$ cat config.mk
export PLATFORM = ihp-sg13g2
export DESIGN_NAME = parity_check_arbiter
export DESIGN_NICKNAME = d
export VERILOG_FILES = /design/src/rtl/parity_check_arbiter.sv
export SDC_FILE = /design/constraint.sdc
export NUM_CORES = 1
export LEC_CHECK = 0
export BUFFER_PORTS_ARGS = -buffer_cell sg13g2_buf_4
export CAP_MARGIN = 20
export CORE_AREA = 20 20 91 94
export CTS_BUF_LIST = sg13g2_buf_2
export CTS_CLUSTER_DIAMETER = 120
export DETAILED_ROUTE_END_ITERATION = 6
export DIE_AREA = 0 0 111 114
export HOLD_SLACK_MARGIN = 0.12
export PLACE_DENSITY = 0.67
export SLEW_MARGIN = 20
export SYNTH_ARGS = -nofsm -noshare
export SYNTH_HDL_FRONTEND = slang
export SYNTH_SLANG_ARGS = --single-unit
$ cat constraint.sdc
create_clock -name clk -period 2.2 [get_ports clk]
set_input_delay 0.66 -clock clk [delete_from_list [all_inputs] [get_ports clk]]
set_output_delay 0.66 -clock clk [all_outputs]
set_load 0.1 [all_outputs]
$ cat src/rtl/parity_check_arbiter.sv
// Round-robin arbiter sharing one registered even-parity checker among NREQ requesters.
// Optional per-requester saturating error counters are enabled with PARITY_ARB_ERR_CNT_EN.
module parity_check_arbiter #(
  parameter int NREQ  = 4,
  parameter int CNT_W = 8,
  localparam int IDW  = $clog2(NREQ)
) (
  input  logic                clk,
  input  logic                rstN,
  input  logic                en,
  input  logic [NREQ-1:0]     req_valid,
  input  logic [4*NREQ-1:0]   req_data,
  input  logic [NREQ-1:0]     req_parity,
  output logic [NREQ-1:0]     req_ready,
  output logic                resp_valid,
  output logic [IDW-1:0]      resp_id,
  output logic                resp_error,
  output logic                err_irq,
  input  logic                err_clr,
  input  logic [IDW-1:0]      cnt_sel,
  output logic [CNT_W-1:0]    cnt_rd_data
);

  logic [IDW-1:0] last;
  logic [IDW-1:0] grant_idx;
  logic           grant_err;
  logic           xfer;
  logic           err_event;

  // Search starts one past the most recent grant, wrapping modulo NREQ.
  always_comb begin
    int idx;
    idx       = 0;
    req_ready = '0;
    grant_idx = '0;
    grant_err = 1'b0;
    xfer      = 1'b0;
    for (int off = 1; off <= NREQ; off++) begin
      idx = int'(last) + off;
      if (idx >= NREQ) idx = idx - NREQ;
      if (!xfer && en && req_valid[idx]) begin
        xfer           = 1'b1;
        req_ready[idx] = 1'b1;
        grant_idx      = IDW'(idx);
        grant_err      = req_parity[idx] ^ (^req_data[4*idx +: 4]);
      end
    end
  end

  always_ff @(posedge clk or negedge rstN) begin
    if (!rstN) begin
      last       <= IDW'(NREQ - 1);
      resp_valid <= 1'b0;
      resp_id    <= '0;
      resp_error <= 1'b0;
    end else begin
      resp_valid <= xfer;
      if (xfer) begin
        last       <= grant_idx;
        resp_id    <= grant_idx;
        resp_error <= grant_err;
      end
    end
  end

  assign err_event = resp_valid && resp_error;

  // A new error takes precedence over a simultaneous clear.
  always_ff @(posedge clk or negedge rstN) begin
    if (!rstN)          err_irq <= 1'b0;
    else if (err_event) err_irq <= 1'b1;
    else if (err_clr)   err_irq <= 1'b0;
  end

`ifdef PARITY_ARB_ERR_CNT_EN
  logic [CNT_W-1:0] err_cnt [NREQ];

  always_ff @(posedge clk or negedge rstN) begin
    if (!rstN) begin
      for (int i = 0; i < NREQ; i++) err_cnt[i] <= '0;
    end else begin
      for (int i = 0; i < NREQ; i++) begin
        if (err_event && resp_id == IDW'(i)) begin
          if (err_clr)                err_cnt[i] <= CNT_W'(1);
          else if (err_cnt[i] != '1)  err_cnt[i] <= err_cnt[i] + CNT_W'(1);
        end else if (err_clr) begin
          err_cnt[i] <= '0;
        end
      end
    end
  end

  always_comb begin
    cnt_rd_data = '0;
    for (int i = 0; i < NREQ; i++)
      if (cnt_sel == IDW'(i)) cnt_rd_data = err_cnt[i];
  end
`else
  logic unused_cnt_sel;
  assign unused_cnt_sel = ^cnt_sel;
  assign cnt_rd_data    = '0;
`endif

endmodule

==> flow_metrics.env, run 1 <==
export IMPL_outcome="complete, but fails checks"
export IMPL_violations="negative setup slack"
export IMPL_finClkSkew_ps=0.234
export IMPL_n_antenna_cell=0
export IMPL_drive_above_1_share_pct=30.1
export IMPL_viasPerCell=5.42
export IMPL_worst_ep_arrival_time_ps=1570
export IMPL_timing_critical_path_to="req_ready[3]"
export IMPL_finalWeightedCongestion=0.588
export IMPL_power_total_uw=1490
export IMPL_grt_pass1_vias=1053
export IMPL_avgSynthCellArea_um2=14.6
export IMPL_area_growth_pct=56.5
export IMPL_clock_tree_htree_level_count=1
export IMPL_grt_max_degree=9
export IMPL_cts_tree="built"
export IMPL_ir_drop_mv=4.37
export IMPL_max_slew_margin_rel_pct=91.7
export IMPL_routed_wirelength_um=4400
export IMPL_numCtsBuffers=3
export IMPL_multi_input_comb_area_um2=1180
export IMPL_worst_r2r_path_depth=7
export IMPL_final_core_util_pct=54.9
export IMPL_start_kind="input pin"
export IMPL_final_min_clock_period_ps=2230
export IMPL_reg2reg_slack_ps=830
export IMPL_cellLeakagePower_uw=0.158
export IMPL_max_slew_worst_pin_slew_ps=209
export IMPL_clock_tree_root_driver_cell="sg13g2_buf_2"
export IMPL_floorplan_die_width_um=111
export IMPL_rr_endpoint="last[1]"
export IMPL_clkSinkCount=7
export IMPL_fp_row_count=18
export IMPL_fp_dieArea_um2=12700
export IMPL_dpl_instance_area_um2=2350
export IMPL_required_ps=1540
export IMPL_finish_instance_area_um2=2630
export IMPL_design_final_nets=217
export IMPL_timing_final_crit_share_pct=102
export IMPL_worst_hold_check_path_type="reg -> reg"
export IMPL_first_pass_iters=4
export IMPL_max_cap_violation_count=0
export IMPL_synth_ff_latch_count=7
export IMPL_path_clk_slew_ps=40
export IMPL_final_critical_path_setup_slack_ps=-34.3
export IMPL_ys_warnings_count=1
export IMPL_netlist_cell_type_count=27
export IMPL_holdBufCountCts=0
export IMPL_drtAntennaViolNets=0
export IMPL_timing_rr_start="last[0]"
export IMPL_maxClockFrequency_mhz=448
export IMPL_well_tap_count=0
export IMPL_dieHeight_um=114
export IMPL_final_hold_slack_ps=321
export IMPL_finalSetupViolations=4
export IMPL_grt_total_usage_pct=4.89
export IMPL_yosysSeqAreaShare_pct=20.4
export IMPL_total_number_of_vias=1009
export IMPL_final_cell_mix="sg13g2_buf_1 (34), sg13g2_buf_4 (28), sg13g2_xnor2_1 (19)"
export IMPL_critPathCaptureType="output port"
export IMPL_final_hold_violation_count=0
export IMPL_grt_ovfl_total=0
export IMPL_leading_cell_type_in_the_layout_fill_and_taps_excluded="sg13g2_buf_1"
export IMPL_core_area_um2=4800
export IMPL_detail_route_wl_per_cell_um=23.6
export IMPL_first_iter_violations=95
export IMPL_powerDensity_nw_per_um2=565
export IMPL_timing_critical_path_from="req_valid[1]"
export IMPL_detail_route_drc_violations=0
export IMPL_drv_fanout=0
export IMPL_maxSlewViolCount=0
export IMPL_path_max_fanout=5
export IMPL_port_buffers=36
export IMPL_filler_cell_count=277
export IMPL_criticalPathCategory="in -> out"
export IMPL_clkLatencyLatePin_ps=140
export IMPL_initial_utilization_pct=35.1
export IMPL_ff_latch_area_um2=343
export IMPL_first_pass_grt_wire_length_um=6850
export IMPL_cts_path_max_buffers=2
export IMPL_antenna_violations_before_repair=0
export IMPL_top_level_ports=47
export IMPL_post_synth_inst_count=115
export IMPL_rsz0062_at_grt="yes"
export IMPL_post_synth_instance_area_um2=1680
export IMPL_dp_hpwl_um=3710
## per-layer routing
metal,part of all wire [%],vias to the layer above,wire (um),track usage [%]
Metal5,0.36,-,16,0
Metal1,-,541,-,-
Metal3,42,28,1870,7.30
Metal2,55,438,2400,13.1
Metal4,2.5,2,112,0
## stage by stage
step                      setup slack, ps  setup TNS, ps  std cells
after floorplan                      -344           -509        122
after global placement              -89.0           -258        176
after global routing                -97.1           -343        186
after detailed placement            -95.5           -313        176
after CTS                           -3.08          -6.49        184
final                               -34.3          -96.2        186
## Yosys cell counts (all sizes together)
| cell type | number | area share (%) |
|---|---|---|
| xnor2 | 19 | 16 |
| buf | 14 | 10 |
| nor2 | 11 | 4.7 |
| nand2 | 10 | 4.7 |
| dfrbpq | 7 | 20 |
| o21ai | 7 | 3.8 |
| a21oi | 6 | 3.2 |
| a22oi | 6 | 3.9 |
| mux2 | 6 | 6.5 |
| mux4 | 6 | 14 |
| inv | 5 | 1.7 |
| and2 | 3 | 1.6 |
| nand3 | 3 | 1.6 |
| nor3 | 3 | 1.6 |
| a221oi | 2 | 1.7 |
| nand2b | 2 | 1.1 |
| and3 | 1 | 0.75 |
| nand4 | 1 | 0.65 |
| nor2b | 1 | 0.54 |
| or4 | 1 | 0.86 |
| tielo | 1 | 0.43 |
## kinds of logic after synthesis
| kind of cell | share of synthesized area (%) |
|---|---|
| AND/OR/NAND/NOR | 18.2 |
| AO/OA/AOI/OAI | 12.6 |
| XOR/XNOR | 16.4 |
| buffers and inverters | 12.0 |
| multiplexers | 20.0 |
| flip-flops | 20.4 |
| other | 0.431 |
## what timing repair did
| action | CTS | global route |
|---|---|---|
| pin swaps | 5 | 4 |
| gates resized for setup | 15 | 6 |
| setup buffers | 4 | 2 |
| setup endpoints to repair | 4 | 4 |
## final cells by class
class                      count  share of cell area [%]
multi-input combinational     88                    44.7
sequential                     7                    13.0
inverter                       5                    1.10
clock buffer                   3                    1.03
tie                            8                    2.20
clock inverter                 1                   0.207
timing repair buffer          74                    37.7
## power by group
part	switching, uW	total [uW]	internal, uW
clock	26.1	54.3	28.2
sequential	49.5	315	265
combinational	645	1120	475
total	720	1490	769
## worst min path at each step
stage	from	end	slack, ps	cells past startpoint
after floorplan	last[0]	resp_id[1]	450	3
after global placement	err_irq	err_irq	290	2
after detailed placement	err_irq	err_irq	320	2
after CTS	err_irq	err_irq	330	2
after global routing	err_irq	err_irq	340	2
final	err_irq	err_irq	320	2
## sequential cells by signal, indices dropped and copies added, names as in the netlist
register,cells
last,2
resp_id,2
err_irq,1
resp_error,1
resp_valid,1
## critical path: stages
cell and delay, ps:
sg13g2_buf_16 60, sg13g2_buf_16 70, sg13g2_mux2_1 130, sg13g2_nand2_2 60, sg13g2_nand2_2 70, sg13g2_nor3_2 120, sg13g2_buf_2 110, sg13g2_a21oi_1 80
sg13g2_a21oi_2 100, sg13g2_buf_8 120
Note: power is estimated with default switching activity, not from simulation.
==> run 2, diff against run 1 <==
Settings changed: BUFFER_PORTS_ARGS -buffer_cell sg13g2_buf_4 to unset, CAP_MARGIN 20 to unset, DONT_BUFFER_PORTS set to 1, PLACE_DENSITY 0.67 to unset.
==> flow_metrics.env, run 2 (synthesized netlist as in run 1, its figures left out) <==
export IMPL_wl_metal2_um=2050
export IMPL_clkLatencyLatePin_ps=150
export IMPL_rr_endpoint="resp_error"
export IMPL_cts_path_max_buffers=2
export IMPL_grt_pass1_vias=857
export IMPL_worst_hold_path_endpoint="last[1]"
export IMPL_max_slew_margin_rel_pct=81.5
export IMPL_cellLeakagePower_uw=0.192
export IMPL_metal3_wirelength_um=1600
export IMPL_dieHeight_um=114
export IMPL_max_cap_violation_count=0
export IMPL_design_final_nets=163
export IMPL_layout_cells_non_filler=132
export IMPL_finalSetupViolations=0
export IMPL_area_growth_pct=11.0
export IMPL_drive_above_1_share_pct=15.2
export IMPL_crit_path_cell_trace="mux4_1 -> nand2_2 -> nor3_2 -> buf_2 -> a21oi_1 -> a21oi_2 -> buf_8"
export IMPL_powerDensity_nw_per_um2=736
export IMPL_grt_max_degree=13
export IMPL_total_number_of_vias=813
export IMPL_finalWeightedCongestion=0.538
export IMPL_path_clk_slew_ps=40
export IMPL_n_antenna_cell=0
export IMPL_metal4WireLength_um=62
export IMPL_final_hold_slack_ps=456
export IMPL_fp_dieArea_um2=12700
export IMPL_worst_hold_check_path_type="reg -> reg"
export IMPL_clock_tree_htree_level_count=1
export IMPL_numCtsBuffers=3
export IMPL_finClkSkew_ps=1.46
export IMPL_grt_total_usage_pct=4.16
export IMPL_maxClockFrequency_mhz=464
export IMPL_floorplan_die_width_um=111
export IMPL_critPathCaptureType="output port"
export IMPL_required_ps=1540
export IMPL_filler_cell_count=318
export IMPL_clock_tree_root_driver_cell="sg13g2_buf_2"
export IMPL_timing_rr_start="last[1]"
export IMPL_dp_hpwl_um=3140
export IMPL_viasPerCell=6.16
export IMPL_detail_route_wl_per_cell_um=28.1
export IMPL_dpl_instance_area_um2=1790
export IMPL_routed_wirelength_um=3710
export IMPL_top_level_ports=47
export IMPL_crit_path_buffers_inverters=2
export IMPL_first_pass_grt_wire_length_um=5790
export IMPL_outcome="complete, no violations"
export IMPL_hold_path_startpoint="last[0]"
export IMPL_first_pass_iters=4
export IMPL_initial_utilization_pct=35.1
export IMPL_worst_ep_arrival_time_ps=1500
export IMPL_worst_hold_path_num_cells=2
export IMPL_worst_r2r_path_depth=7
export IMPL_placed_cells=123
export IMPL_final_critical_path_setup_slack_ps=43.0
export IMPL_timing_final_crit_share_pct=98.0
export IMPL_fp_row_count=18
export IMPL_port_buffers=0
export IMPL_first_iter_violations=50
export IMPL_path_max_fanout=8
export IMPL_reg2reg_slack_ps=860
export IMPL_criticalPathCategory="in -> out"
export IMPL_drtAntennaViolNets=0
export IMPL_ir_drop_mv=4.69
export IMPL_core_area_um2=4800
export IMPL_cp_slowest_cell="sg13g2_mux4_1"
export IMPL_reg_largest_list="last: 2 flops, resp_id: 2 flops"
export IMPL_finish_instance_area_um2=1870
export IMPL_final_min_clock_period_ps=2160
export IMPL_leading_cell_type_in_the_layout_fill_and_taps_excluded="sg13g2_xnor2_1"
export IMPL_drv_fanout=0
export IMPL_start_kind="input pin"
export IMPL_detail_route_drc_violations=0
export IMPL_well_tap_count=0
export IMPL_final_hold_violation_count=0
export IMPL_antenna_violations_before_repair=0
export IMPL_cts_tree="built"
export IMPL_grt_ovfl_total=0
export IMPL_clkSinkCount=7
export IMPL_place_worst_setup_slack_ps=27.6
export IMPL_maxSlewViolCount=0
export IMPL_worst_path_dominant_cell_family="buffers and inverters"
export IMPL_max_slew_worst_pin_slew_ps=464
export IMPL_final_cell_mix="sg13g2_xnor2_1 (19), sg13g2_buf_1 (14), sg13g2_nor2_1 (9)"
export IMPL_timing_critical_path_slowest_cell_delay_ps=210
[run 2: cell count changes in the layout (fill, tap and decap cells not counted)]
cell	change
sg13g2_nand2_1	+2
sg13g2_buf_1	-20
sg13g2_nand2_2	-2
sg13g2_buf_16	-3
sg13g2_buf_4	-28
sg13g2_buf_8	-3
[run 2: worst max-delay path by stage]
stage / slack, ps / endpoint / cells past startpoint / start
floorplan: -340 / req_ready[0] / 5 / req_valid[1]
global placement: 30 / req_ready[0] / 7 / req_valid[3]
detailed placement: 30 / req_ready[0] / 7 / req_valid[3]
CTS: 30 / req_ready[0] / 7 / req_valid[3]
global route: -4 / req_ready[3] / 7 / req_valid[1]
finish: 40 / req_ready[3] / 7 / req_valid[1]
[run 2: metal layers]
| layer | vias up | part of all wire (%) | GRT usage [%] |
|---|---|---|---|
| Metal2 | 368 | 55 | 10.7 |
| Metal5 | - | 0 | 0 |
| Metal4 | 0 | 1.7 | 0 |
| Metal3 | 12 | 43 | 6.59 |
| Metal1 | 433 | - | - |
[run 2: repair_timing]
item / CTS / global route
setup endpoints to repair: 0 / 2
hold buffers: 0 / 0
gates resized for setup: 0 / 3
setup buffers: 0 / 5
[run 2: report_power, final]
| part | switching (uW) | total [uW] | internal (uW) |
|---|---|---|---|
| registers | 208 | 473 | 265 |
| clock network | 27.6 | 56.0 | 28.2 |
| logic | 453 | 846 | 393 |
[run 2: layout make-up]
| cell class | count | area [um^2] | share of cell area [%] |
|---|---|---|---|
| Tie cell | 8 | 58.1 | 3.11 |
| Timing Repair Buffer | 20 | 236 | 12.6 |
| Multi-Input combinational cell | 88 | 1170 | 62.6 |
| Clock buffer | 3 | 27.2 | 1.46 |
| Inverter | 5 | 29.0 | 1.55 |
| Clock inverter | 1 | 5.44 | 0.291 |
| Sequential cell | 7 | 343 | 18.3 |
[run 2: metrics by stage]
stage | TNS [ps] | util, % | power [uW]
after CTS | 0 | 37.9 | 1360
final | 0 | 38.9 | 1370
after global routing | -3.63 | 38.9 | 1450
after detailed placement | 0 | 37.2 | 1300
after global placement | 0 | 37.2 | 1280
after floorplan | -509 | - | 1140
[run 2: tightest hold or removal path, delay by kind of cell (launching register included)]
| family | cells | cell delay (ps) |
|---|---|---|
| flops | 1 | 270 |
| compound gates | 1 | 70 |
| simple gates | 1 | 70 |
==> run 3, diff against run 2 <==
Settings changed: PLACE_DENSITY set to 0.46.
==> flow_metrics.env, run 3 (synthesized netlist as in run 1, its figures left out) <==
export IMPL_internal_power_uw=697
export IMPL_detail_route_wl_per_cell_um=28.5
export IMPL_fp_row_count=18
export IMPL_reg_largest_list="last: 2 flops, resp_id: 2 flops"
export IMPL_reg2reg_slack_ps=850
export IMPL_leading_cell_type_in_the_layout_fill_and_taps_excluded="sg13g2_buf_1"
export IMPL_cts_tree="built"
export IMPL_rr_endpoint="last[1]"
export IMPL_final_min_clock_period_ps=2160
export IMPL_top_level_ports=47
export IMPL_max_cap_violation_count=0
export IMPL_design_final_nets=168
export IMPL_dieHeight_um=114
export IMPL_finalSetupViolations=0
export IMPL_placed_cells=129
export IMPL_comb_power_share_pct=63.1
export IMPL_clkSinkCount=7
export IMPL_viasPerCell=5.88
export IMPL_total_number_of_vias=805
export IMPL_power_clock_fraction_pct=4.0
export IMPL_max_slew_margin_rel_pct=81.6
export IMPL_path_max_fanout=8
export IMPL_grt_ovfl_total=0
export IMPL_maxSlewViolCount=0
export IMPL_grt_max_degree=13
export IMPL_ir_drop_mv=6.49
export IMPL_clkLatencyLatePin_ps=150
export IMPL_worst_hold_path_num_cells=3
export IMPL_initial_utilization_pct=35.1
export IMPL_core_area_um2=4800
export IMPL_first_iter_violations=29
export IMPL_powerDensity_nw_per_um2=727
export IMPL_antenna_violations_before_repair=0
export IMPL_max_slew_worst_pin_slew_ps=461
export IMPL_path_clk_slew_ps=40
export IMPL_fp_dieArea_um2=12700
export IMPL_critPathCaptureType="output port"
export IMPL_criticalPathCategory="in -> out"
export IMPL_place_worst_setup_slack_ps=-5.82
export IMPL_clock_tree_root_driver_cell="sg13g2_buf_2"
export IMPL_dp_hpwl_um=3230
export IMPL_grt_pass1_vias=849
export IMPL_finClkSkew_ps=0.808
export IMPL_required_ps=1540
export IMPL_clock_tree_htree_level_count=1
export IMPL_port_buffers=0
export IMPL_outcome="complete, no violations"
export IMPL_cts_path_max_buffers=2
export IMPL_grt_total_usage_pct=4.18
export IMPL_timing_rr_start="last[1]"
export IMPL_power_frac_seq_pct=32.9
export IMPL_rsz0062_at_grt="yes"
export IMPL_final_cell_mix="sg13g2_buf_1 (20), sg13g2_xnor2_1 (19), sg13g2_nor2_1 (9)"
export IMPL_first_pass_iters=4
export IMPL_timing_final_crit_share_pct=98.2
export IMPL_drtAntennaViolNets=0
export IMPL_total_switching_power_uw=691
export IMPL_routed_wirelength_um=3910
export IMPL_finalWeightedCongestion=0.597
export IMPL_timing_critical_path_to="req_ready[2]"
export IMPL_floorplan_die_width_um=111
export IMPL_detail_route_drc_violations=0
export IMPL_numCtsBuffers=3
export IMPL_n_antenna_cell=0
export IMPL_filler_cell_count=314
export IMPL_final_core_util_pct=39.8
export IMPL_drv_fanout=0
export IMPL_area_growth_pct=13.4
export IMPL_worst_ep_arrival_time_ps=1500
export IMPL_final_critical_path_setup_slack_ps=39.6
export IMPL_maxClockFrequency_mhz=463
export IMPL_first_pass_grt_wire_length_um=5700
export IMPL_final_hold_violation_count=0
export IMPL_layout_cells_non_filler=137
export IMPL_power_share_switching_pct=49.8
export IMPL_well_tap_count=0
export IMPL_cellLeakagePower_uw=0.190
export IMPL_drive_above_1_share_pct=15.3
export IMPL_worst_hold_check_path_type="reg -> reg"
export IMPL_start_kind="input pin"
export IMPL_worst_r2r_path_depth=8
export IMPL_timing_critical_path_from="req_valid[1]"
## run 3: critical path: stages
cell and delay (ps):
sg13g2_mux4_1 190, sg13g2_and2_2 100, sg13g2_or4_1 220, sg13g2_o21ai_1 60, sg13g2_nor2_1 70, sg13g2_nor2_2 80
sg13g2_buf_8 120
## run 3: metal layers
| layer | GRT usage, % | share of wire, % | routed length, um | vias up |
|---|---|---|---|---|
| Metal4 | 0 | 0.85 | 33 | 0 |
| Metal2 | 10.6 | 54 | 2120 | 354 |
| Metal1 | - | - | - | 443 |
| Metal3 | 6.67 | 45 | 1760 | 8 |
| Metal5 | 0 | 0 | 0 | - |
## run 3: what timing repair did
item / CTS / global route
hold buffers: 0 / 0
endpoints found under the setup margin: 1 / 4
setup buffers: 0 / 4
pin swaps: 0 / 5
resized for setup: 1 / 3
## run 3: worst min path at each step
stage / startpoint / end / slack, ps
final: last[0] / resp_id[0] / 520
after global routing: last[1] / last[1] / 570
after CTS: last[0] / resp_id[0] / 540
after detailed placement: last[0] / resp_id[0] / 510
after global placement: last[1] / last[1] / 520
after floorplan: last[0] / resp_id[1] / 450
## run 3: area by class of cell
| class | count | area [um^2] | share of cell area, % |
|---|---|---|---|
| repair buffers | 25 | 270 | 14.2 |
| inverters | 5 | 29.0 | 1.52 |
| flip-flops and latches | 7 | 343 | 18.0 |
| clock buffers | 3 | 27.2 | 1.43 |
| multi-input cells | 88 | 1180 | 61.6 |
| clock inverters | 1 | 5.44 | 0.285 |
| tie cells | 8 | 58.1 | 3.04 |
## run 3: per-stage QoR
step / power [uW] / instance area [um^2] / hold WS (ps) / TNS [ps]
6_report: 1390 / 1910 / 519 / 0
3_5_place_dp: 1320 / 1830 / 511 / -5.82
3_3_place_gp: 1310 / 1830 / 515 / -2.44
4_1_cts: 1380 / 1870 / 537 / 0
5_1_grt: 1470 / 1910 / 566 / -66.0
2_1_floorplan: 1140 / 1760 / 452 / -509
## run 3: power groups by stage
stage / combinational, uW / sequential, uW / clock, uW
after floorplan: 698 / 441 / 0
after global placement: 850 / 464 / 0
after detailed placement: 859 / 463 / 0
after CTS: 860 / 462 / 56.8
after global routing: 940 / 468 / 59.0
final: 875 / 457 / 55.4
